The PDK used here is ASAP7 with modified .lib files: the timing, capacitance and power values were changed, while the .lef, .gds and wire RC files are unchanged. All results below are for the modified .lib, and differ from what the original PDK gives.

==> src/rtl/jtag_pkg.sv <==
// Shared TAP definitions: standard 4-bit state encodings, opcode values,
// DR-select enum and the TMS next-state function.
package jtag_pkg;

    typedef enum logic [3:0] {
        EX2_DR = 4'h0, EX1_DR = 4'h1, SHF_DR = 4'h2, PAU_DR = 4'h3,
        SEL_IR = 4'h4, UPD_DR = 4'h5, CAP_DR = 4'h6, SEL_DR = 4'h7,
        EX2_IR = 4'h8, EX1_IR = 4'h9, SHF_IR = 4'hA, PAU_IR = 4'hB,
        RTI    = 4'hC, UPD_IR = 4'hD, CAP_IR = 4'hE, TLR    = 4'hF
    } tap_state_e;

    typedef enum logic [1:0] {
        DR_BSR,
        DR_BYPASS,
        DR_IDCODE
    } dr_sel_e;

    // Opcode values; the top sizes them to its IR_WIDTH (BYPASS is all ones).
    localparam int OPC_EXTEST = 0;
    localparam int OPC_SAMPLE = 1;
    localparam int OPC_IDCODE = 2;

    function automatic tap_state_e tap_next(input tap_state_e s, input logic tms);
        tap_state_e n;
        n = TLR;
        case (s)
            TLR:     n = tms ? TLR    : RTI;
            RTI:     n = tms ? SEL_DR : RTI;
            SEL_DR:  n = tms ? SEL_IR : CAP_DR;
            CAP_DR:  n = tms ? EX1_DR : SHF_DR;
            SHF_DR:  n = tms ? EX1_DR : SHF_DR;
            EX1_DR:  n = tms ? UPD_DR : PAU_DR;
            PAU_DR:  n = tms ? EX2_DR : PAU_DR;
            EX2_DR:  n = tms ? UPD_DR : SHF_DR;
            UPD_DR:  n = tms ? SEL_DR : RTI;
            SEL_IR:  n = tms ? TLR    : CAP_IR;
            CAP_IR:  n = tms ? EX1_IR : SHF_IR;
            SHF_IR:  n = tms ? EX1_IR : SHF_IR;
            EX1_IR:  n = tms ? UPD_IR : PAU_IR;
            PAU_IR:  n = tms ? EX2_IR : PAU_IR;
            EX2_IR:  n = tms ? UPD_IR : SHF_IR;
            UPD_IR:  n = tms ? SEL_DR : RTI;
            default: n = TLR;
        endcase
        return n;
    endfunction

endpackage

==> src/rtl/jtag_tap_fsm.sv <==
// TAP state register: one TMS-driven transition per tck_en strobe.
module jtag_tap_fsm
    import jtag_pkg::*;
(
    input  logic       ICLK,
    input  logic       IRSTn,
    input  logic       tck_en,
    input  logic       TMS,
    output tap_state_e state
);

    always_ff @(posedge ICLK or negedge IRSTn) begin
        if (!IRSTn) begin
            state <= TLR;
        end else if (tck_en) begin
            state <= tap_next(state, TMS);
        end
    end

endmodule

==> src/rtl/jtag_tap_ctrl.sv <==
// Boundary-scan TAP controller: IR/BYPASS/IDCODE registers, TDO mux and scan-cell strobes.
// Define JTAG_IDCODE_EN to include the IDCODE register and make it the reset instruction.
module jtag_tap_ctrl
    import jtag_pkg::*;
#(
    parameter int          IR_WIDTH = 4,
    parameter logic [31:0] IDCODE   = 32'h1234_5677
) (
    input  logic       ICLK,
    input  logic       IRSTn,
    input  logic       tck_en,
    input  logic       TMS,
    input  logic       TDI,
    output logic       TDO,
    output logic       tdo_oe,
    output logic       bsr_si,
    input  logic       bsr_so,
    output logic       mode,
    output logic       shift_dr,
    output logic       clk_dr,
    output logic       update_dr,
    output logic [3:0] tap_state
);

    localparam logic [IR_WIDTH-1:0] OP_EXTEST = IR_WIDTH'(OPC_EXTEST);
    localparam logic [IR_WIDTH-1:0] OP_SAMPLE = IR_WIDTH'(OPC_SAMPLE);
    localparam logic [IR_WIDTH-1:0] OP_IDCODE = IR_WIDTH'(OPC_IDCODE);
    localparam logic [IR_WIDTH-1:0] OP_BYPASS = '1;
`ifdef JTAG_IDCODE_EN
    localparam logic [IR_WIDTH-1:0] IR_RESET  = OP_IDCODE;
`else
    localparam logic [IR_WIDTH-1:0] IR_RESET  = OP_BYPASS;
`endif

    tap_state_e          state;
    tap_state_e          state_nxt;
    dr_sel_e             dr_sel;
    logic [IR_WIDTH-1:0] ir;
    logic [IR_WIDTH-1:0] ir_sh;
    logic                bypass_q;
    logic                idcode_lsb;
    logic                dr_lsb;
    logic                bsr_sel;

    jtag_tap_fsm u_fsm (
        .ICLK   (ICLK),
        .IRSTn  (IRSTn),
        .tck_en (tck_en),
        .TMS    (TMS),
        .state  (state)
    );

    assign state_nxt = tap_next(state, TMS);
    assign tap_state = state;

    always_comb begin
        dr_sel = DR_BYPASS;
        if (ir == OP_EXTEST || ir == OP_SAMPLE) begin
            dr_sel = DR_BSR;
        end
`ifdef JTAG_IDCODE_EN
        else if (ir == OP_IDCODE) begin
            dr_sel = DR_IDCODE;
        end
`endif
    end

    assign bsr_sel = (dr_sel == DR_BSR);

    // Scan-cell controls are combinational so the cells act on the same ICLK edge as the TAP.
    assign bsr_si    = TDI;
    assign shift_dr  = bsr_sel && (state == SHF_DR);
    assign clk_dr    = tck_en && bsr_sel && (state == CAP_DR || state == SHF_DR);
    assign update_dr = tck_en && bsr_sel && (state == UPD_DR);

`ifdef JTAG_IDCODE_EN
    logic [31:0] idcode_sh;

    always_ff @(posedge ICLK or negedge IRSTn) begin
        if (!IRSTn) begin
            idcode_sh <= '0;
        end else if (tck_en) begin
            if (state == CAP_DR) begin
                idcode_sh <= IDCODE;
            end else if (state == SHF_DR) begin
                idcode_sh <= {TDI, idcode_sh[31:1]};
            end
        end
    end

    assign idcode_lsb = idcode_sh[0];
`else
    // DR_IDCODE is never decoded in this build, so this arm of the mux is unreachable.
    assign idcode_lsb = IDCODE[0];
`endif

    always_comb begin
        dr_lsb = bypass_q;
        case (dr_sel)
            DR_BSR:    dr_lsb = bsr_so;
            DR_IDCODE: dr_lsb = idcode_lsb;
            default:   dr_lsb = bypass_q;
        endcase
    end

    always_ff @(posedge ICLK or negedge IRSTn) begin
        if (!IRSTn) begin
            ir       <= IR_RESET;
            ir_sh    <= '0;
            bypass_q <= 1'b0;
            mode     <= 1'b0;
            TDO      <= 1'b0;
            tdo_oe   <= 1'b0;
        end else if (tck_en) begin
            case (state)
                CAP_DR:  bypass_q <= 1'b0;
                SHF_DR:  bypass_q <= TDI;
                CAP_IR:  ir_sh    <= IR_WIDTH'(2'b01);
                SHF_IR:  ir_sh    <= {TDI, ir_sh[IR_WIDTH-1:1]};
                default: ;
            endcase

            // Entering TLR wins; UPD_IR can never move directly to TLR anyway.
            if (state_nxt == TLR) begin
                ir   <= IR_RESET;
                mode <= 1'b0;
            end else if (state == UPD_IR) begin
                ir   <= ir_sh;
                mode <= (ir_sh == OP_EXTEST);
            end

            if (state == SHF_IR) begin
                TDO <= ir_sh[0];
            end else if (state == SHF_DR) begin
                TDO <= dr_lsb;
            end
            tdo_oe <= (state_nxt == SHF_DR || state_nxt == SHF_IR);
        end
    end

endmodule

==> config.mk <==
export PLATFORM = asap7
export DESIGN_NAME = jtag_tap_ctrl
export DESIGN_NICKNAME = d
export VERILOG_FILES = /design/src/rtl/jtag_pkg.sv /design/src/rtl/jtag_tap_fsm.sv /design/src/rtl/jtag_tap_ctrl.sv
export SDC_FILE = /design/constraint.sdc
export NUM_CORES = 1
export LEC_CHECK = 0
export BC_NLDM_LIB_FILES = /design/modified/asap7sc7p5t_AO_RVT_FF_nldm_211120.lib /design/modified/asap7sc7p5t_INVBUF_RVT_FF_nldm_220122.lib /design/modified/asap7sc7p5t_OA_RVT_FF_nldm_211120.lib /design/modified/asap7sc7p5t_SIMPLE_RVT_FF_nldm_211120.lib /design/modified/asap7sc7p5t_SEQ_RVT_FF_nldm_220123.lib
export BUFFER_PORTS_ARGS = -buffer_cell BUFx2_ASAP7_75t_R
export CORE_MARGIN = 0.5
export CORE_UTILIZATION = 30
export CORNER = BC
export DETAILED_ROUTE_END_ITERATION = 10
export MAX_ROUTING_LAYER = M5
export PLACE_DENSITY = 0.53
export REMOVE_ABC_BUFFERS = 1
export SYNTH_ARGS = -nofsm -noshare
export SYNTH_HDL_FRONTEND = slang
export SYNTH_SLANG_ARGS = --single-unit
==> constraint.sdc <==
# times in ps, capacitances in fF
create_clock -name ICLK -period 620 [get_ports ICLK]
set_input_delay 124 -clock ICLK [delete_from_list [all_inputs] [get_ports ICLK]]
set_output_delay 124 -clock ICLK [all_outputs]
set_load 0.5 [all_outputs]
==> asap7_excerpts/config.mk <==
# From asap7/config.mk (excerpt)
# The design's config.mk overrides what is set with ?=.
export DONT_USE_CELLS          = *x1p*_ASAP7* *xp*_ASAP7*
export DONT_USE_CELLS          += SDF* ICG*
export MIN_ROUTING_LAYER       ?= M2
export MIN_CLK_ROUTING_LAYER   ?= M4
export MAX_ROUTING_LAYER       ?= M7
==> asap7_excerpts/tech.lef <==
# From asap7/lef/asap7_tech_1x_201209.lef (excerpt)
LAYER M2
  TYPE ROUTING ;
  DIRECTION HORIZONTAL ;
  WIDTH 0.018 ;
  PITCH 0.045 0.036 ;
END M2
LAYER M3
  TYPE ROUTING ;
  DIRECTION VERTICAL ;
  PITCH 0.036 ;
  WIDTH 0.018 ;
END M3
LAYER M4
  TYPE ROUTING ;
  DIRECTION HORIZONTAL ;
  PITCH 0.048 ;
  WIDTH 0.024 ;
END M4
LAYER M5
  TYPE ROUTING ;
  DIRECTION VERTICAL ;
  PITCH 0.048 ;
  WIDTH 0.024 ;
END M5
LAYER M6
  TYPE ROUTING ;
  DIRECTION HORIZONTAL ;
  PITCH 0.064 ;
  WIDTH 0.032 ;
END M6
LAYER M7
  TYPE ROUTING ;
  DIRECTION VERTICAL ;
  PITCH 0.064 ;
  WIDTH 0.032 ;
  TYPE ROUTING ;
  DIRECTION VERTICAL ;
END M7
# From asap7/lef/asap7sc7p5t_28_R_1x_220121a.lef (excerpt)
SITE asap7sc7p5t
  CLASS CORE ;
  SIZE 0.054 BY 0.270 ;
END asap7sc7p5t
==> asap7_excerpts/setRC.tcl <==
# From asap7/setRC.tcl (excerpt)
# Resistance in kohm and capacitance in fF, per um of wire. Final timing uses extracted values instead.
set_layer_rc -layer M2 -resistance 4.62311E-02 -capacitance 1.84542E-01
set_layer_rc -layer M3 -resistance 3.63251E-02 -capacitance 1.53955E-01
set_layer_rc -layer M4 -resistance 2.03083E-02 -capacitance 1.89434E-01
set_layer_rc -layer M5 -resistance 1.93005E-02 -capacitance 1.71593E-01
set_layer_rc -layer M6 -resistance 1.18619E-02 -capacitance 1.76146E-01
set_layer_rc -layer M7 -resistance 1.25311E-02 -capacitance 1.47030E-01
set_wire_rc -signal -resistance 3.23151E-02 -capacitance 1.73323E-01
set_wire_rc -clock -resistance 5.13971E-02 -capacitance 1.44549E-01
==> asap7_excerpts/modified/cells.lib <==
/* modified .lib: these are not the original PDK's values */
/* Excerpt of the modified library that the flow read. It holds, for a selection of cell families,
   the type with the most instances after synthesis (run 1). Some cells of the worst setup path
   after layout (run 1) are included. Delay tables are given for some arcs of that path, cut to the
   rows and columns near its slews and loads. Further tables are examples, with their first few
   index points only. All files have the units and conditions of the first. Everything else is left
   out. */
/* /design/modified/asap7sc7p5t_AO_RVT_FF_nldm_211120.lib (modified) */
library (asap7sc7p5t_AO_RVT_FF_nldm_211120) {
  delay_model : table_lookup;
  capacitive_load_unit (1,ff);
  leakage_power_unit : "1pW";
  time_unit : "1ps";
  voltage_unit : "1V";
  nom_voltage : 0.77;
  lu_table_template (delay_template_7x7_x1) {
    variable_1 : input_net_transition;
    variable_2 : total_output_net_capacitance;
  }
  power_lut_template (power_template_7x7_x1) {
    variable_1 : input_transition_time;
    variable_2 : total_output_net_capacitance;
  }
  cell (AOI22x1_ASAP7_75t_R) {
    area : 0.1458;
    leakage_power () {
      value : 120.249;
    }
    pin (Y) {
      direction : output;
      function : "(!A1 * !B1) + (!A1 * !B2) + (!A2 * !B1) + (!A2 * !B2)";
      timing () {
        related_pin : "A1";
        timing_sense : negative_unate;
        timing_type : combinational;
        cell_rise (delay_template_7x7_x1) {
          index_1 ("5, 10, 20");
          index_2 ("0.72, 1.44");
          values ( \
            "14.8341, 17.9836", \
            "17.3724, 20.5066", \
            "21.9786, 25.6341" \
          );
        }
      }
      internal_power () {
        related_pin : "B2";
        when : "(!A1 * !A2 * B1)";
        rise_power (power_template_7x7_x1) {
          index_1 ("5, 10, 20");
          index_2 ("0.72, 1.44, 2.88");
          values ( \
            "0.710934, 0.719966, 0.729006", \
            "0.696671, 0.70596, 0.716345", \
            "0.687438, 0.69213, 0.703497" \
          );
        }
      }
    }
    pin (A1) {
      direction : input;
      capacitance : 1.11499;
      rise_capacitance : 1.11499;
      fall_capacitance : 1.09919;
    }
    pin (A2) {
      direction : input;
      capacitance : 1.24151;
      rise_capacitance : 1.24151;
      fall_capacitance : 1.24111;
    }
    pin (B1) {
      direction : input;
      capacitance : 1.02597;
      rise_capacitance : 1.02529;
      fall_capacitance : 1.02597;
    }
    pin (B2) {
      direction : input;
      capacitance : 1.16116;
      rise_capacitance : 1.14757;
      fall_capacitance : 1.16116;
    }
  }
}
/* /design/modified/asap7sc7p5t_INVBUF_RVT_FF_nldm_220122.lib (modified) */
library (asap7sc7p5t_INVBUF_RVT_FF_nldm_211120) {
  lu_table_template (delay_template_7x7_x1) {
    variable_1 : input_net_transition;
    variable_2 : total_output_net_capacitance;
  }
  cell (BUFx2_ASAP7_75t_R) {
    area : 0.0729;
    pin (Y) {
      direction : output;
      function : "A";
      timing () {
        related_pin : "A";
        timing_sense : positive_unate;
        timing_type : combinational;
        cell_rise (delay_template_7x7_x1) {
          index_1 ("10, 20, 40");
          index_2 ("1.44, 2.88, 5.76");
          values ( \
            "14.95, 17.3492, 21.6169", \
            "17.792, 20.1762, 24.4331", \
            "21.6504, 24.1114, 28.3823" \
          );
        }
      }
    }
    pin (A) {
      direction : input;
      capacitance : 0.559731;
      rise_capacitance : 0.559731;
      fall_capacitance : 0.559405;
    }
  }
  cell (BUFx6f_ASAP7_75t_R) {
    area : 0.1458;
    leakage_power () {
      value : 273.977;
    }
    pin (Y) {
      direction : output;
      function : "A";
    }
    pin (A) {
      direction : input;
      capacitance : 1.29317;
      rise_capacitance : 1.29317;
      fall_capacitance : 1.28973;
    }
  }
  cell (INVx1_ASAP7_75t_R) {
    area : 0.04374;
    leakage_power () {
      value : 48.272;
    }
    pin (Y) {
      direction : output;
      function : "!A";
    }
    pin (A) {
      direction : input;
      capacitance : 0.546973;
      rise_capacitance : 0.546942;
      fall_capacitance : 0.546973;
    }
  }
  cell (INVx2_ASAP7_75t_R) {
    area : 0.05832;
    pin (Y) {
      direction : output;
      function : "!A";
      timing () {
        related_pin : "A";
        timing_sense : negative_unate;
        timing_type : combinational;
        cell_rise (delay_template_7x7_x1) {
          index_1 ("40, 80, 160, 320");
          index_2 ("5.76, 11.52");
          values ( \
            "20.3137, 29.1297", \
            "27.2958, 39.2232", \
            "37.0428, 53.1689", \
            "50.5684, 72.2532" \
          );
        }
      }
    }
    pin (A) {
      direction : input;
      capacitance : 1.05636;
      rise_capacitance : 1.05559;
      fall_capacitance : 1.05636;
    }
  }
}
/* /design/modified/asap7sc7p5t_OA_RVT_FF_nldm_211120.lib (modified) */
library (asap7sc7p5t_OA_RVT_FF_nldm_211120) {
  lu_table_template (delay_template_7x7_x1) {
    variable_1 : input_net_transition;
    variable_2 : total_output_net_capacitance;
  }
  cell (OAI21x1_ASAP7_75t_R) {
    area : 0.11664;
    leakage_power () {
      value : 118.131;
    }
    pin (Y) {
      direction : output;
      function : "(!A1 * !A2) + (!B)";
      timing () {
        related_pin : "A1";
        timing_sense : negative_unate;
        timing_type : combinational;
        cell_rise (delay_template_7x7_x1) {
          index_1 ("5, 10, 20");
          index_2 ("0.72, 1.44");
          values ( \
            "10.2163, 12.7837", \
            "12.2336, 14.7606", \
            "15.6001, 18.7258" \
          );
        }
      }
    }
    pin (A1) {
      direction : input;
      capacitance : 0.9418;
      rise_capacitance : 0.9418;
      fall_capacitance : 0.930939;
    }
    pin (A2) {
      direction : input;
      capacitance : 0.819979;
      rise_capacitance : 0.818984;
      fall_capacitance : 0.819979;
    }
    pin (B) {
      direction : input;
      capacitance : 1.04796;
      rise_capacitance : 1.04749;
      fall_capacitance : 1.04796;
    }
  }
}
/* /design/modified/asap7sc7p5t_SIMPLE_RVT_FF_nldm_211120.lib (modified) */
library (asap7sc7p5t_SIMPLE_RVT_FF_nldm_250407) {
  lu_table_template (delay_template_7x7) {
    variable_1 : input_net_transition;
    variable_2 : total_output_net_capacitance;
  }
  power_lut_template (power_template_7x7) {
    variable_1 : input_transition_time;
    variable_2 : total_output_net_capacitance;
  }
  cell (AND2x2_ASAP7_75t_R) {
    area : 0.08748;
    pin (Y) {
      direction : output;
      function : "(A * B)";
      timing () {
        related_pin : "B";
        timing_sense : positive_unate;
        timing_type : combinational;
        cell_rise (delay_template_7x7) {
          index_1 ("20, 40, 80");
          index_2 ("1.44, 2.88, 5.76");
          values ( \
            "33.053, 37.4766, 45.1796", \
            "39.294, 43.807, 51.5996", \
            "47.413, 52.0086, 59.8598" \
          );
        }
      }
    }
    pin (A) {
      direction : input;
      capacitance : 0.582493;
      rise_capacitance : 0.582493;
      fall_capacitance : 0.570863;
    }
    pin (B) {
      direction : input;
      capacitance : 0.594321;
      rise_capacitance : 0.593423;
      fall_capacitance : 0.594321;
    }
  }
  cell (AND3x4_ASAP7_75t_R) {
    area : 0.20412;
    pin (Y) {
      direction : output;
      function : "(A * B * C)";
      timing () {
        related_pin : "B";
        timing_sense : positive_unate;
        timing_type : combinational;
        cell_rise (delay_template_7x7) {
          index_1 ("40, 80");
          index_2 ("2.88, 5.76");
          values ( \
            "47.3629, 52.6756", \
            "55.2021, 60.6724" \
          );
        }
      }
    }
    pin (A) {
      direction : input;
      capacitance : 1.11782;
      rise_capacitance : 1.11573;
      fall_capacitance : 1.11782;
    }
    pin (B) {
      direction : input;
      capacitance : 1.07193;
      rise_capacitance : 1.07193;
      fall_capacitance : 1.03868;
    }
    pin (C) {
      direction : input;
      capacitance : 1.10848;
      rise_capacitance : 1.10848;
      fall_capacitance : 1.07408;
    }
  }
  cell (AND4x1_ASAP7_75t_R) {
    area : 0.10206;
    cell_leakage_power : 57.1981;
    leakage_power () {
      value : 57.1981;
    }
    pin (Y) {
      direction : output;
      function : "(A * B * C * D)";
      internal_power () {
        related_pin : "D";
        rise_power (power_template_7x7) {
          index_1 ("5, 10");
          index_2 ("0.72, 1.44, 2.88");
          values ( \
            "0.440815, 0.449165, 0.462942", \
            "0.429485, 0.437676, 0.450897" \
          );
        }
      }
    }
    pin (A) {
      direction : input;
      capacitance : 0.677318;
      rise_capacitance : 0.67608;
      fall_capacitance : 0.677318;
    }
    pin (B) {
      direction : input;
      capacitance : 0.632275;
      rise_capacitance : 0.632275;
      fall_capacitance : 0.621415;
    }
    pin (C) {
      direction : input;
      capacitance : 0.630474;
      rise_capacitance : 0.630474;
      fall_capacitance : 0.618651;
    }
    pin (D) {
      direction : input;
      capacitance : 0.648958;
      rise_capacitance : 0.648958;
      fall_capacitance : 0.636383;
    }
  }
  cell (NAND2x1_ASAP7_75t_R) {
    area : 0.08748;
    cell_leakage_power : 54.0369;
    leakage_power () {
      value : 54.0369;
    }
    pin (Y) {
      direction : output;
      function : "(!A) + (!B)";
      timing () {
        related_pin : "A";
        timing_sense : negative_unate;
        timing_type : combinational;
        cell_rise (delay_template_7x7) {
          index_1 ("5, 10, 20");
          index_2 ("0.72, 1.44, 2.88");
          values ( \
            "7.91004, 9.95234, 13.9223", \
            "9.58186, 11.6364, 15.6333", \
            "12.5402, 14.9847, 19.1393" \
          );
        }
      }
    }
    pin (A) {
      direction : input;
      capacitance : 0.863184;
      rise_capacitance : 0.863184;
      fall_capacitance : 0.836248;
    }
    pin (B) {
      direction : input;
      capacitance : 0.86444;
      rise_capacitance : 0.863152;
      fall_capacitance : 0.86444;
    }
  }
  cell (NOR2x1_ASAP7_75t_R) {
    area : 0.08748;
    cell_leakage_power : 34.8634;
    leakage_power () {
      value : 34.8634;
    }
    pin (Y) {
      direction : output;
      function : "(!A * !B)";
      timing () {
        related_pin : "A";
        timing_sense : negative_unate;
        timing_type : combinational;
        cell_rise (delay_template_7x7) {
          index_1 ("5, 10");
          index_2 ("0.72, 1.44, 2.88");
          values ( \
            "10.4339, 13.3389, 19.0207", \
            "12.3081, 15.3058, 21.016" \
          );
        }
      }
    }
    pin (A) {
      direction : input;
      capacitance : 1.19838;
      rise_capacitance : 1.15803;
      fall_capacitance : 1.19838;
    }
    pin (B) {
      direction : input;
      capacitance : 1.21461;
      rise_capacitance : 1.21461;
      fall_capacitance : 1.21245;
    }
  }
  cell (OR2x2_ASAP7_75t_R) {
    area : 0.08748;
    cell_leakage_power : 81.1672;
    leakage_power () {
      value : 81.1672;
    }
    pin (Y) {
      direction : output;
      function : "(A) + (B)";
      timing () {
        related_pin : "A";
        timing_sense : positive_unate;
        timing_type : combinational;
        cell_rise (delay_template_7x7) {
          index_1 ("5, 10, 20");
          index_2 ("1.44, 2.88");
          values ( \
            "16.9976, 19.8004", \
            "18.8548, 21.6504", \
            "22.3552, 25.1507" \
          );
        }
      }
    }
    pin (A) {
      direction : input;
      capacitance : 0.516707;
      rise_capacitance : 0.50536;
      fall_capacitance : 0.516707;
    }
    pin (B) {
      direction : input;
      capacitance : 0.514838;
      rise_capacitance : 0.514838;
      fall_capacitance : 0.514324;
    }
  }
  cell (TIEHIx1_ASAP7_75t_R) {
    area : 0.04374;
    cell_leakage_power : 1.22808;
    leakage_power () {
      value : 1.22808;
    }
    pin (H) {
      direction : output;
      function : "1";
    }
  }
}
/* /design/modified/asap7sc7p5t_SEQ_RVT_FF_nldm_220123.lib (modified) */
library (asap7sc7p5t_SEQ_RVT_FF_nldm_220123) {
  lu_table_template (delay_template_7x7) {
    variable_1 : input_net_transition;
    variable_2 : total_output_net_capacitance;
  }
  power_lut_template (passive_power_template_7x1) {
    variable_1 : input_transition_time;
  }
  cell (DFFASRHQNx1_ASAP7_75t_R) {
    area : 0.37908;
    leakage_power () {
      value : 152.537;
    }
    pin (QN) {
      direction : output;
      function : "IQN";
      timing () {
        related_pin : "CLK";
        timing_sense : non_unate;
        timing_type : rising_edge;
        cell_fall (delay_template_7x7) {
          index_1 ("5, 10, 20");
          index_2 ("5.76, 11.52");
          values ( \
            "100.938, 128.747", \
            "103.686, 131.494", \
            "108.707, 136.51" \
          );
        }
      }
    }
    pin (CLK) {
      direction : input;
      capacitance : 0.39749;
      rise_capacitance : 0.39749;
      fall_capacitance : 0.397337;
      internal_power () {
        when : "(!D * !RESETN * !SETN * !QN)";
        rise_power (passive_power_template_7x1) {
          index_1 ("5, 10");
          values ( \
            "0.331155, 0.326363" \
          );
        }
      }
    }
    pin (D) {
      direction : input;
      capacitance : 0.492509;
      rise_capacitance : 0.492509;
      fall_capacitance : 0.490204;
    }
    pin (RESETN) {
      direction : input;
      capacitance : 0.634298;
      rise_capacitance : 0.634298;
      fall_capacitance : 0.632239;
    }
    pin (SETN) {
      direction : input;
      capacitance : 0.919923;
      rise_capacitance : 0.918067;
      fall_capacitance : 0.919923;
    }
    ff (IQN,IQNN) {
      clear : "!SETN";
      clocked_on : "CLK";
      next_state : "!D";
      preset : "!RESETN";
    }
  }
}
(results with the modified .lib)
Word level (Yosys, flattened, before mapping)
Cells that the tools add are included.
{ "word_totals": {"inputBits": 6, "register_bits": 16, "out_inout_bits": 11} }
{ "classes": {"reduce_logical": 22, "mux": 23, "eq_ne": 20} }
{ "op_table": {"columns": ["cell", "count"], "rows": [
  ["$pmux W4 S12", 1],
  ["$eq A4 B4 Y1 const B", 10],
  ["$eq A4 B3 Y1 const B", 4],
  ["$eq A4 B2 Y1 const B", 3],
  ["$logic_not A4 Y1", 3],
  ["$mux W2", 6],
  ["$mux W3", 4],
  ["$mux W4", 3],
  ["$eq A4 B1 Y1 const B", 2],
  ["$pmux W4 S2", 1],
  ["$reduce_and A2 Y1", 4],
  ["$reduce_bool A2 Y1", 4],
  ["$mux W1", 6],
  ["$logic_and A1 B1 Y1", 4],
  ["$pmux W1 S2", 2],
  ["$reduce_or A2 Y1", 2],
  ["$logic_or A1 B1 Y1", 3],
  ["$reduce_or A3 Y1", 1],
  ["$eq A2 B2 Y1 const B", 1],
  ["$logic_not A2 Y1", 1]
]} }

Logic depth before layout (Yosys ltp)
Gate-level depths: netlist (run 1).
{ "depth": {"ltp_word": 7, "depth_mapped": 5, "ltp_nobuf": 4} }

Hierarchy
A second synthesis (run 1) with hierarchy kept.
{ "unflattened": {"cells_unflattened": 99, "area_unflattened_um2": 13.486} }
{ "modules_own_cells": {"columns": ["mod", "cells_each", "instances", "area_per_inst_um2"], "rows": [
  ["jtag_tap_ctrl", 68, 1, 9.375],
  ["jtag_tap_fsm", 31, 1, 4.112]
]} }

Worst setup path after synthesis (run 1)
OpenSTA, ideal clock, no wires.
{ "synth_timing": {"path_type": "in2out", "startpoint": "input tck_en", "endpoint": "output clk_dr", "path_buffers": 1, "slack_ps": 289.3, "stages": 3, "arrival_time_ps": 206.7, "cell_sequence": "BUFx6f AND3x4 AND2x2"} }
{ "synth_between": {"elab_chain_cells": 2} }
{ "synth_lines": {"columns": ["element", "line_no", "text"], "rows": [
  ["start: declaration", "jtag_tap_ctrl.sv:11", "input logic tck_en,"],
  ["$logic_and A1 B1 Y1 (2 in series)", "jtag_tap_ctrl.sv:73", "assign clk_dr = tck_en && bsr_sel && (state == CAP_DR || state == SHF_DR);"],
  ["end: declaration", "jtag_tap_ctrl.sv:20", "output logic clk_dr,"]
]} }
Every way passes these cells.

Worst setup path in the final report (run 1)
{ "layout_timing": {"startpoint": "register u_fsm.state[1]", "endpoint": "output clk_dr"} }
{ "layout_between": {"elab_chain_cells": 3, "elab_cells_between_ends": 4, "classes_between": "2 x eq/ne; 2 x reduce/logical"} }
{ "layout_lines": {"columns": ["element", "line_no", "text"], "rows": [
  ["start: declaration", "jtag_tap_fsm.sv:9", "output tap_state_e state"],
  ["start signal: assignment", "jtag_tap_fsm.sv:16", "state <= tap_next(state, TMS);"],
  ["$eq A4 B3 Y1 or $eq A4 B2 Y1 (tied branches)", "jtag_tap_ctrl.sv:73", null],
  ["$logic_or A1 B1 Y1 *", "jtag_tap_ctrl.sv:73", null],
  ["$logic_and A1 B1 Y1 *", "jtag_tap_ctrl.sv:73", null]
]} }
Mark *: on every way between the ends. The rest lies on a longest branch, timed or not.

Cells and area after synthesis (run 1), for the excerpt's cell types
{ "synth_cells_by_type": {"columns": ["cell_type", "count", "total_area_um2"], "rows": [
  ["DFFASRHQNx1", 15, 5.686],
  ["INVx1", 8, 0.350],
  ["AOI22x1", 5, 0.729],
  ["AND4x1", 5, 0.510],
  ["NOR2x1", 5, 0.437],
  ["OAI21x1", 4, 0.467],
  ["NAND2x1", 4, 0.350],
  ["BUFx6f", 3, 0.437],
  ["AND2x2", 3, 0.262],
  ["AND3x4", 2, 0.408],
  ["OR2x2", 2, 0.175],
  ["BUFx2", 2, 0.146],
  ["INVx2", 1, 0.058],
  ["TIEHIx1", 1, 0.044],
  ["types not in the excerpt (15)", 31, 3.397],
  ["all cells", 91, 13.457]
]} }

Worst setup path after layout (run 1), arc by arc
Extracted parasitics: loads include the wires, and delays are computed at the effective capacitance, not at the whole load.
{ "layout_path_start": {"path_type": "reg2out", "launch_clock_arrival_ps": 32.4} }
{ "layout_arcs": {"columns": ["cell_type", "pins", "edge_in_out", "wire_delay_in_ps", "input_slew_ps", "load_cap_fF", "arc_delay_ps"], "rows": [
  ["DFFASRHQNx1", "CLK -> QN", "rise -> fall", 0.0, 19.8, 9.63, 126.8],
  ["INVx2", "A -> Y", "fall -> rise", 1.1, 110.6, 5.96, 31.2],
  ["AND3x4", "B -> Y", "rise -> rise", 0.6, 40.0, 4.26, 49.7],
  ["AND2x2", "B -> Y", "rise -> rise", 0.5, 26.6, 0.63, 32.6],
  ["BUFx2", "A -> Y", "rise -> rise", 0.0, 11.5, 0.61, 14.0]
]} }
{ "layout_path_end": {"arrival_time_ps": 289.1, "required_time_ps": 496.0, "slack_ps": 206.9} }

(results with the modified .lib)
==> results.ini, run 1 <==
[sta]
finClkSkew_ps = 1.51
finalHoldViolations = 0
tns_ps = 0
max_freq_mhz = 2420
fin_crit_sh_pct = 66.6
setup_viol = 0
grt_setup_unrepaired = false
relSlewSlack_pct = 58.5
drv_slew = 0
layout_min_cycle_time_ps = 413
worstMarginPinSlew_ps = 133

[synth]
ys_ff_latch = 15
synth-main-ff-cell = DFFASRHQNx1
seq_area_frac_synth_pct = 42.3
synth_warnings = 1
synth_area_um2 = 13.5
syn_inst = 91
synthArstFlopShare_pct = 100
synth_cell_types = 29
synth_area_per_cell_um2 = 0.148

[routing]
dr.pass1.iters = 2
wl_per_cell_um = 1.47
totalWireLength_um = 245
drt_first_iter_violations = 25
postRouteAntennaNets = 0
vias_per_cell = 5.66
drc = 0
dr_total_vias = 946

[place]
gp_congestion = 0.506
dp_cells = 163
dpl.hpwl_um = 187
portBuffers = 16

[die]
fp-row-count = 24
die_h_um = 7.70
ios = 17
fp.coreArea_um2 = 43.0
initial_core_util_pct = 31.3
fp.dieW_um = 7.70
die_area_um2 = 59.2

[power]
pwr-share-clk_pct = 10.8
switching_share_pct = 39.0
p_seq_share_pct = 45.4
powerDensity_mw_per_mm2 = 11700
p_leak_nw = 7.19
ir_drop_mv = 1.55
power_mw = 0.191
p_int_mw = 0.116
power.switching_mw = 0.0743
p_comb_share_pct = 43.8

[clock_tree]
cts_setup_buffers = 0
cts_buffers = 3
cts_resized = 0
cts_tree = built
clk_transition_reported_paths_ps = 21
htree_num_levels = 1
cts-root-buf = BUFx2
clk_latency_ps = 33
clockBufferDepth = 2
cts_hold_buf = 0
clock-sinks = 15

[layout]
final_common_cell = BUFx2
nets = 126
fin_util_pct = 37.7
area_growth_pct = 20.7
n_antenna_cell = 0
drive_gt1_share_pct = 30.3
final_cell_mix = 19 x BUFx2, 15 x DFFASRHQNx1, 15 x TIEHIx1
final-instance-count-excl-fill = 167

[grt]
overflow = 0
grt_pass1_wl_um = 395
first_global_vias = 888
track_usage_pct = 7.25
grt_max_degree = 16

[setup_path]
cp_slowest_cell = DFFASRHQNx1
cp-start-kind = register
slowest_delay_ps = 127
required_ps = 496
critPathKind = reg -> out
critical_path.max_fanout = 11
crit_chain = INVx2 -> AND3x4 -> AND2x2 -> BUFx2
cp-end-kind = output pin
critPathArrivalTime_ps = 289

[outcome]
status = complete, no violations

[run]
drv_cap = 0

[min_path]
hold_path.class = reg -> reg

power groups by stage:
| stage | Sequential [mW] | Combinational (mW) | Clock [mW] |
|---|---|---|---|
| floorplan | 0.0839 | 0.0665 | 0 |
| global placement | 0.0875 | 0.0831 | 0 |
| detailed placement | 0.0878 | 0.0837 | 0 |
| CTS | 0.0867 | 0.0840 | 0.0211 |
| global route | 0.0884 | 0.0877 | 0.0222 |
| finish | 0.0865 | 0.0834 | 0.0206 |
cell usage after synthesis, types with 3 or more instances:
cell type | number | share of area, %
INVx1 | 8 | 2.6
AOI21x1 | 3 | 2.6
NOR2x1 | 5 | 3.3
AO21x1 | 5 | 3.3
BUFx6f | 3 | 3.3
AND3x1 | 5 | 3.3
AND2x4 | 3 | 3.3
NAND2x1 | 4 | 2.6
OAI21x1 | 4 | 3.5
AOI22x1 | 5 | 5.4
AND4x1 | 5 | 3.8
DFFASRHQNx1 | 15 | 42
AND2x2 | 3 | 2.0
sequential cells by signal, summed over array words and instances, names as in the netlist:
signal,flops
TDO,1
ir_sh,4
u_fsm.state,4
tdo_oe,1
bypass_q,1
mode,1
ir,3
critical path, delay by kind of cell, from the launching register on:
kind | cells | cell delay [ps]
buffers and inverters | 2 | 45
AND/OR/NAND/NOR | 2 | 82
flip-flops | 1 | 127
cell families after synthesis:
kind of cell	Yosys count	share of synthesized area [%]
buf+inv	16	8.88
compound gates	26	22.9
other cells	1	0.325
flops	15	42.3
simple gates	33	25.7
layer usage:
layer,wire (um),global-route usage [%]
M3,124,10.7
M4,14,1.51
M7,0,-
M6,0,-
M2,97,12.4
M5,9,2.72
final cells by class:
class	count	area, um2
Tap cell	48	1.40
Tie cell	15	0.656
Inverter	10	0.496
Timing Repair Buffer	16	1.17
Fill cell	229	26.8
Sequential cell	15	5.69
Clock inverter	1	0.0875
Clock buffer	3	0.219
Multi-Input combinational cell	59	6.53
path summary, 6_finish.rpt:
| kind | slack [ps] | cells after the start | startpoint | endpoint |
|---|---|---|---|---|
| max in group asynchronous | 499 | 1 | IRSTn | u_fsm.state[3]$_DFFE_PN1P_ |
| hold / removal | 69 | 1 | TDO$_DFFE_PN0P_ | TDO$_DFFE_PN0P_ |
| setup reg to reg | 324 | 4 | u_fsm.state[3]$_DFFE_PN1P_ | ir_sh[0]$_DFFE_PN0P_ |
| hold reg to reg | 69 | 1 | TDO$_DFFE_PN0P_ | TDO$_DFFE_PN0P_ |
| min in group asynchronous | 74 | 1 | IRSTn | ir_sh[2]$_DFFE_PN0P_ |
| setup / recovery | 207 | 4 | u_fsm.state[1]$_DFFE_PN1P_ | clk_dr |
stage by stage:
step           area, um2  setup WS [ps]  hold slack (ps)
2_1_floorplan       13.4            280             66.0
3_3_place_gp        15.9            255             68.8
3_5_place_dp        15.9            251             68.7
4_1_cts             16.2            207             68.9
5_1_grt             16.2            200             71.1
6_report            16.2            207             69.2
Note: power is estimated with default switching activity, not from simulation.
==> run 2: changes to the inputs <==
- PLACE_DENSITY: 0.53 -> 0.54
- clock period: 620 -> 370 ps (I/O delays scaled with it)
(results with the modified .lib)
==> run 2 against run 1 <==
  * Core utilization rose by 0.95 points
  * Non-clock buffer count rose by 4
  * Flip-flop and latch count did not move
  * Worst setup slack got worse by 160 ps
  * Global-route usage rose by 0.57 points
  * Largest cell class unchanged
  * Cell area rose by 2.5%
  * Critical path type unchanged
==> results.ini, run 2 (synthesis gave the netlist of run 1 again) <==
[sta]
layout_min_cycle_time_ps = 324
finClkSkew_ps = 2.03  ; +0.515 ps
tns_ps = 0  ; unchanged
fin_crit_sh_pct = 87.6
finalHoldViolations = 0  ; unchanged
grt_setup_unrepaired = false
relSlewSlack_pct = 74.0  ; +16 points
worstMarginPinSlew_ps = 83.3  ; -49.6 ps
max_freq_mhz = 3080
drv_slew = 0  ; unchanged
setup_slack_ps = 45.7  ; -161 ps
setup_viol = 0  ; unchanged

[clock_tree]
cts-root-buf = BUFx2
clk_transition_reported_paths_ps = 19  ; -2 ps
cts_buffers = 3  ; unchanged
htree_num_levels = 1  ; unchanged
clockBufferDepth = 2  ; unchanged
clock-sinks = 15  ; unchanged
cts_hold_buf = 0  ; unchanged
clk_latency_ps = 32  ; about the same
cts_setup_buffers = 0  ; unchanged
cts_resized = 0  ; unchanged
cts_tree = built

[place]
place_ws_ps = 87.0  ; -164 ps
dpl.hpwl_um = 193  ; +3.6%
portBuffers = 16  ; unchanged
gp_congestion = 0.517  ; +2.2%
dpl-instance-area_um2 = 16.3  ; +2.2%

[layout]
nets = 130  ; +3.2%
fin_util_pct = 38.7  ; +0.95 points
final_common_cell = BUFx2
area_growth_pct = 23.7
drive_gt1_share_pct = 32.5  ; +2.3 points
n_fill_cell = 219  ; -4.4%
fin_area_um2 = 16.7  ; +2.5%
n_antenna_cell = 0  ; unchanged
final_cell_mix = 19 x BUFx2, 15 x DFFASRHQNx1, 15 x TIEHIx1
reg_top3 = ir_sh: 4 flops, u_fsm.state: 4 flops, ir: 3 flops

[setup_path]
crit_chain = INVx4 -> AND2x4 -> AND4x1 -> BUFx2
cp-end-kind = output pin
ff2ff_setup_slack_ps = 108  ; -216 ps
critPathKind = reg -> out
critPathArrivalTime_ps = 250  ; -39 ps
cp_slowest_cell = DFFASRHQNx1
slowest_delay_ps = 109  ; -17 ps
cp-start-kind = register
required_ps = 296  ; -200 ps
critical_path.max_fanout = 7  ; -4
rr_worst_depth = 4  ; unchanged

[die]
die_area_um2 = 59.2  ; unchanged
initial_core_util_pct = 31.3  ; unchanged
fp-row-count = 24  ; unchanged
ios = 17  ; unchanged
fp.coreArea_um2 = 43.0  ; unchanged
fp.dieW_um = 7.70  ; unchanged
die_h_um = 7.70  ; unchanged

[routing]
drt_first_iter_violations = 60  ; +140%
postRouteAntennaNets = 0  ; unchanged
wl_per_cell_um = 1.46  ; -0.35%
totalWireLength_um = 250  ; +2.0%
dr_total_vias = 934  ; -1.3%
drc = 0  ; unchanged
vias_per_cell = 5.46  ; -3.6%
dr.pass1.iters = 2  ; unchanged

[min_path]
hold_path.class = in -> async

[power]
p_leak_nw = 7.51  ; +4.4%
ir_drop_mv = 2.52  ; +62%
powerDensity_mw_per_mm2 = 20300  ; +73%

[grt]
overflow = 0  ; unchanged
grt_pass1_wl_um = 438  ; +11%
grt_max_degree = 16  ; unchanged
track_usage_pct = 7.82  ; +0.57 points
first_global_vias = 972  ; +9.5%

[outcome]
status = complete, no violations

[run]
drv_cap = 0  ; unchanged

-- run 2: cell count changes in the layout (fill, tap and decap cells not counted) --
cell    previous run  this run
BUFx3              0         4
INVx4              2         1
BUFx6f             0         1
-- run 2: final cells by class --
type / instances / area (um2) / share of cell area [%]
tie: 15 / 0.656 / 3.94
timing repair buffer: 20 / 1.52 / 9.11
tap: 48 / 1.40 / 8.41
inverter: 10 / 0.496 / 2.98
clock buffer: 4 / 0.365 / 2.19
sequential: 15 / 5.69 / 34.2
multi-input combinational: 59 / 6.53 / 39.2
-- run 2: metrics by stage --
step | hold slack [ps] | cells | total power, mW
after detailed placement | 62.8 | 167 | 0.298
final | 25.6 | 171 | 0.338
after global placement | 62.6 | 167 | 0.297
after CTS | 24.4 | 171 | 0.341
after floorplan | 27.8 | 99 | 0.252
after global routing | 22.6 | 171 | 0.352
-- run 2: worst max-delay path, delay by kind of cell (launching register included) --
family | cells | cell delay, ps
buffers and inverters | 2 | 34
DFF | 1 | 109
and+or+nand+nor | 2 | 74
-- run 2: metal layers --
| metal | vias to the layer above | global-route usage [%] | share of wire [%] | routed length [um] |
|---|---|---|---|---|
| M7 | - | - | 0 | 0 |
| M6 | 0 | - | 0 | 0 |
| M5 | 0 | 3.02 | 4.4 | 11 |
| M4 | 13 | 1.01 | 4.4 | 11 |
| M3 | 35 | 12.6 | 52 | 130 |
| M2 | 518 | 12.6 | 38 | 96 |
| M1 | 368 | - | - | - |
-- run 2: where the power goes --
group          total [mW]  leakage, nW  switching, mW  internal (mW)
clock network      0.0429        0.274         0.0180         0.0249
registers           0.122         1.39         0.0241         0.0979
logic               0.173         5.84         0.0832         0.0899
-- run 2: worst paths after layout --
| kind | start | to |
|---|---|---|
| hold reg to reg | TDO$_DFFE_PN0P_ | TDO$_DFFE_PN0P_ |
| max in group asynchronous | IRSTn | u_fsm.state[0]$_DFFE_PN1P_ |
| min in group ICLK | TMS | u_fsm.state[0]$_DFFE_PN1P_ |
| hold / removal | IRSTn | ir_sh[2]$_DFFE_PN0P_ |
| setup / recovery | u_fsm.state[2]$_DFFE_PN1P_ | update_dr |
| setup reg to reg | u_fsm.state[2]$_DFFE_PN1P_ | mode$_DFFE_PN0P_ |
==> run 3: changes to the inputs <==
- CORE_UTILIZATION: 30 -> 45
- PLACE_DENSITY: 0.54 -> 0.73
(results with the modified .lib)
==> run 3 against run 2 <==
  * Clock power decreased by 20%
  * Largest cell class unchanged
  * Routed wire length down 5.6%
  * Clock-buffer cell count fell by 1
  * Combinational power is essentially flat
  * Register-to-register slack improved by 18 ps
==> results.ini, run 3 (synthesis gave the netlist of run 1 again) <==
[die]
initial_core_util_pct = 46.1  ; +15 points
die_h_um = 6.47  ; -16%
die_area_um2 = 41.8  ; -29%
fp-row-count = 20  ; -17%
fp.coreArea_um2 = 29.2  ; -32%
ios = 17  ; unchanged
fp.dieW_um = 6.47  ; -16%

[clock_tree]
cts_hold_buf = 0  ; unchanged
cts_tree = built
clk_transition_reported_paths_ps = 20  ; about the same
cts_setup_buffers = 0  ; unchanged
clock-sinks = 15  ; unchanged
cts_resized = 0  ; unchanged
htree_num_levels = 1  ; unchanged
cts_buffers = 3  ; unchanged
cts-root-buf = BUFx2
clk_latency_ps = 33  ; about the same
clockBufferDepth = 2  ; unchanged

[setup_path]
critPathKind = reg -> out
rr_worst_depth = 5  ; +1
critPathArrivalTime_ps = 239  ; -12 ps
critical_path.max_fanout = 11  ; +4
slowest_delay_ps = 73  ; -36 ps
cp-start-kind = register
required_ps = 296  ; about the same
crit_chain = BUFx3 -> INVx2 -> AND3x4 -> AND2x2 -> BUFx2
cp-end-kind = output pin
cp_slowest_cell = DFFASRHQNx1

[routing]
drt_first_iter_violations = 9  ; -85%
postRouteAntennaNets = 0  ; unchanged
dr.pass1.iters = 2  ; unchanged
dr_total_vias = 950  ; +1.7%
totalWireLength_um = 236  ; -5.6%
vias_per_cell = 5.83  ; +6.7%
drc = 0  ; unchanged
wl_per_cell_um = 1.45  ; -0.97%

[layout]
drive_gt1_share_pct = 32.5  ; unchanged
fin_area_um2 = 16.4  ; -1.8%
register_area_um2 = 5.69  ; unchanged
nets = 130  ; unchanged
final_common_cell = BUFx2
multi_input_comb_area_um2 = 6.53  ; unchanged
reg_top3 = ir_sh: 4 flops, u_fsm.state: 4 flops, ir: 3 flops
fin_util_pct = 56.1  ; +17 points
area_growth_pct = 21.6
n_fill_cell = 157  ; -28%
final_cell_mix = 19 x BUFx2, 15 x DFFASRHQNx1, 15 x TIEHIx1
n_antenna_cell = 0  ; unchanged

[grt]
overflow = 0  ; unchanged
grt_pass1_wl_um = 397  ; -9.4%
first_global_vias = 888  ; -8.6%
track_usage_pct = 9.96  ; +2.1 points
grt_max_degree = 16  ; unchanged

[sta]
drv_slew = 0  ; unchanged
worstMarginPinSlew_ps = 60.1  ; -23.2 ps
finalHoldViolations = 0  ; unchanged
relSlewSlack_pct = 81.2  ; +7.3 points
finClkSkew_ps = 2.03  ; +0.00597 ps
layout_min_cycle_time_ps = 313  ; -11.7 ps
grt_setup_unrepaired = false
max_freq_mhz = 3200  ; +3.7%
setup_viol = 0  ; unchanged
setup_slack_ps = 57.4  ; +11.7 ps
tns_ps = 0  ; unchanged
fin_crit_sh_pct = 84.5  ; -3.2 points

[place]
dpl.hpwl_um = 178  ; -7.8%
dpl-instance-area_um2 = 16.1  ; -1.4%
gp_congestion = 0.489  ; -5.4%
place_ws_ps = 102  ; +14.5 ps
portBuffers = 16  ; unchanged

[power]
power_mw = 0.329  ; -2.6%
p_leak_nw = 7.47  ; -0.54%
powerDensity_mw_per_mm2 = 20100  ; -0.85%
ir_drop_mv = 9.57  ; +280%

[min_path]
hold_path.class = in -> async

[outcome]
status = complete, no violations

[run]
drv_cap = 0  ; unchanged

[run 3: critical path, delay by kind of cell, from the launching register on]
family / cells / cell delay (ps)
simple gates: 2 / 76
flops: 1 / 73
buf+inv: 3 / 55
[run 3: layout make-up]
cell class                      instances  share of cell area (%)
Timing Repair Buffer                   20                    9.27
Tie cell                               15                    4.01
Sequential cell                        15                    34.8
Inverter                               10                    3.03
Clock inverter                          1                   0.535
Multi-Input combinational cell         59                    39.9
Clock buffer                            3                    1.34
Tap cell                               40                    7.13
[run 3: path summary, 6_finish.rpt]
| check | from | endpoint | slack, ps |
|---|---|---|---|
| min in group ICLK | TMS | u_fsm.state[0]$_DFFE_PN1P_ | 62 |
| setup / recovery | u_fsm.state[1]$_DFFE_PN1P_ | clk_dr | 57 |
| max in group asynchronous | IRSTn | u_fsm.state[0]$_DFFE_PN1P_ | 302 |
| setup reg to reg | u_fsm.state[2]$_DFFE_PN1P_ | mode$_DFFE_PN0P_ | 126 |
| hold reg to reg | TDO$_DFFE_PN0P_ | TDO$_DFFE_PN0P_ | 69 |
| hold / removal | IRSTn | TDO$_DFFE_PN0P_ | 24 |
[run 3: layer usage]
layer / global-route usage (%) / up-vias / routed length, um
M2: 16.4 / 522 / 85
M1: - / 368 / -
M4: 2.11 / 13 / 17
M5: 2.99 / 0 / 7
M3: 16.1 / 47 / 125
M7: - / - / 0
M6: - / 0 / 0
[run 3: power breakdown]
part           internal (mW)  switching, mW
registers             0.0978         0.0207
clock network         0.0150         0.0195
logic                 0.0894         0.0869
total                  0.202          0.127
[run 3: stage by stage]
| step | hold WS, ps | cells |
|---|---|---|
| floorplan | 27.8 | 99 |
| global placement | 62.5 | 159 |
| detailed placement | 62.8 | 159 |
| CTS | 24.3 | 163 |
| global route | 22.4 | 163 |
| finish | 24.4 | 163 |
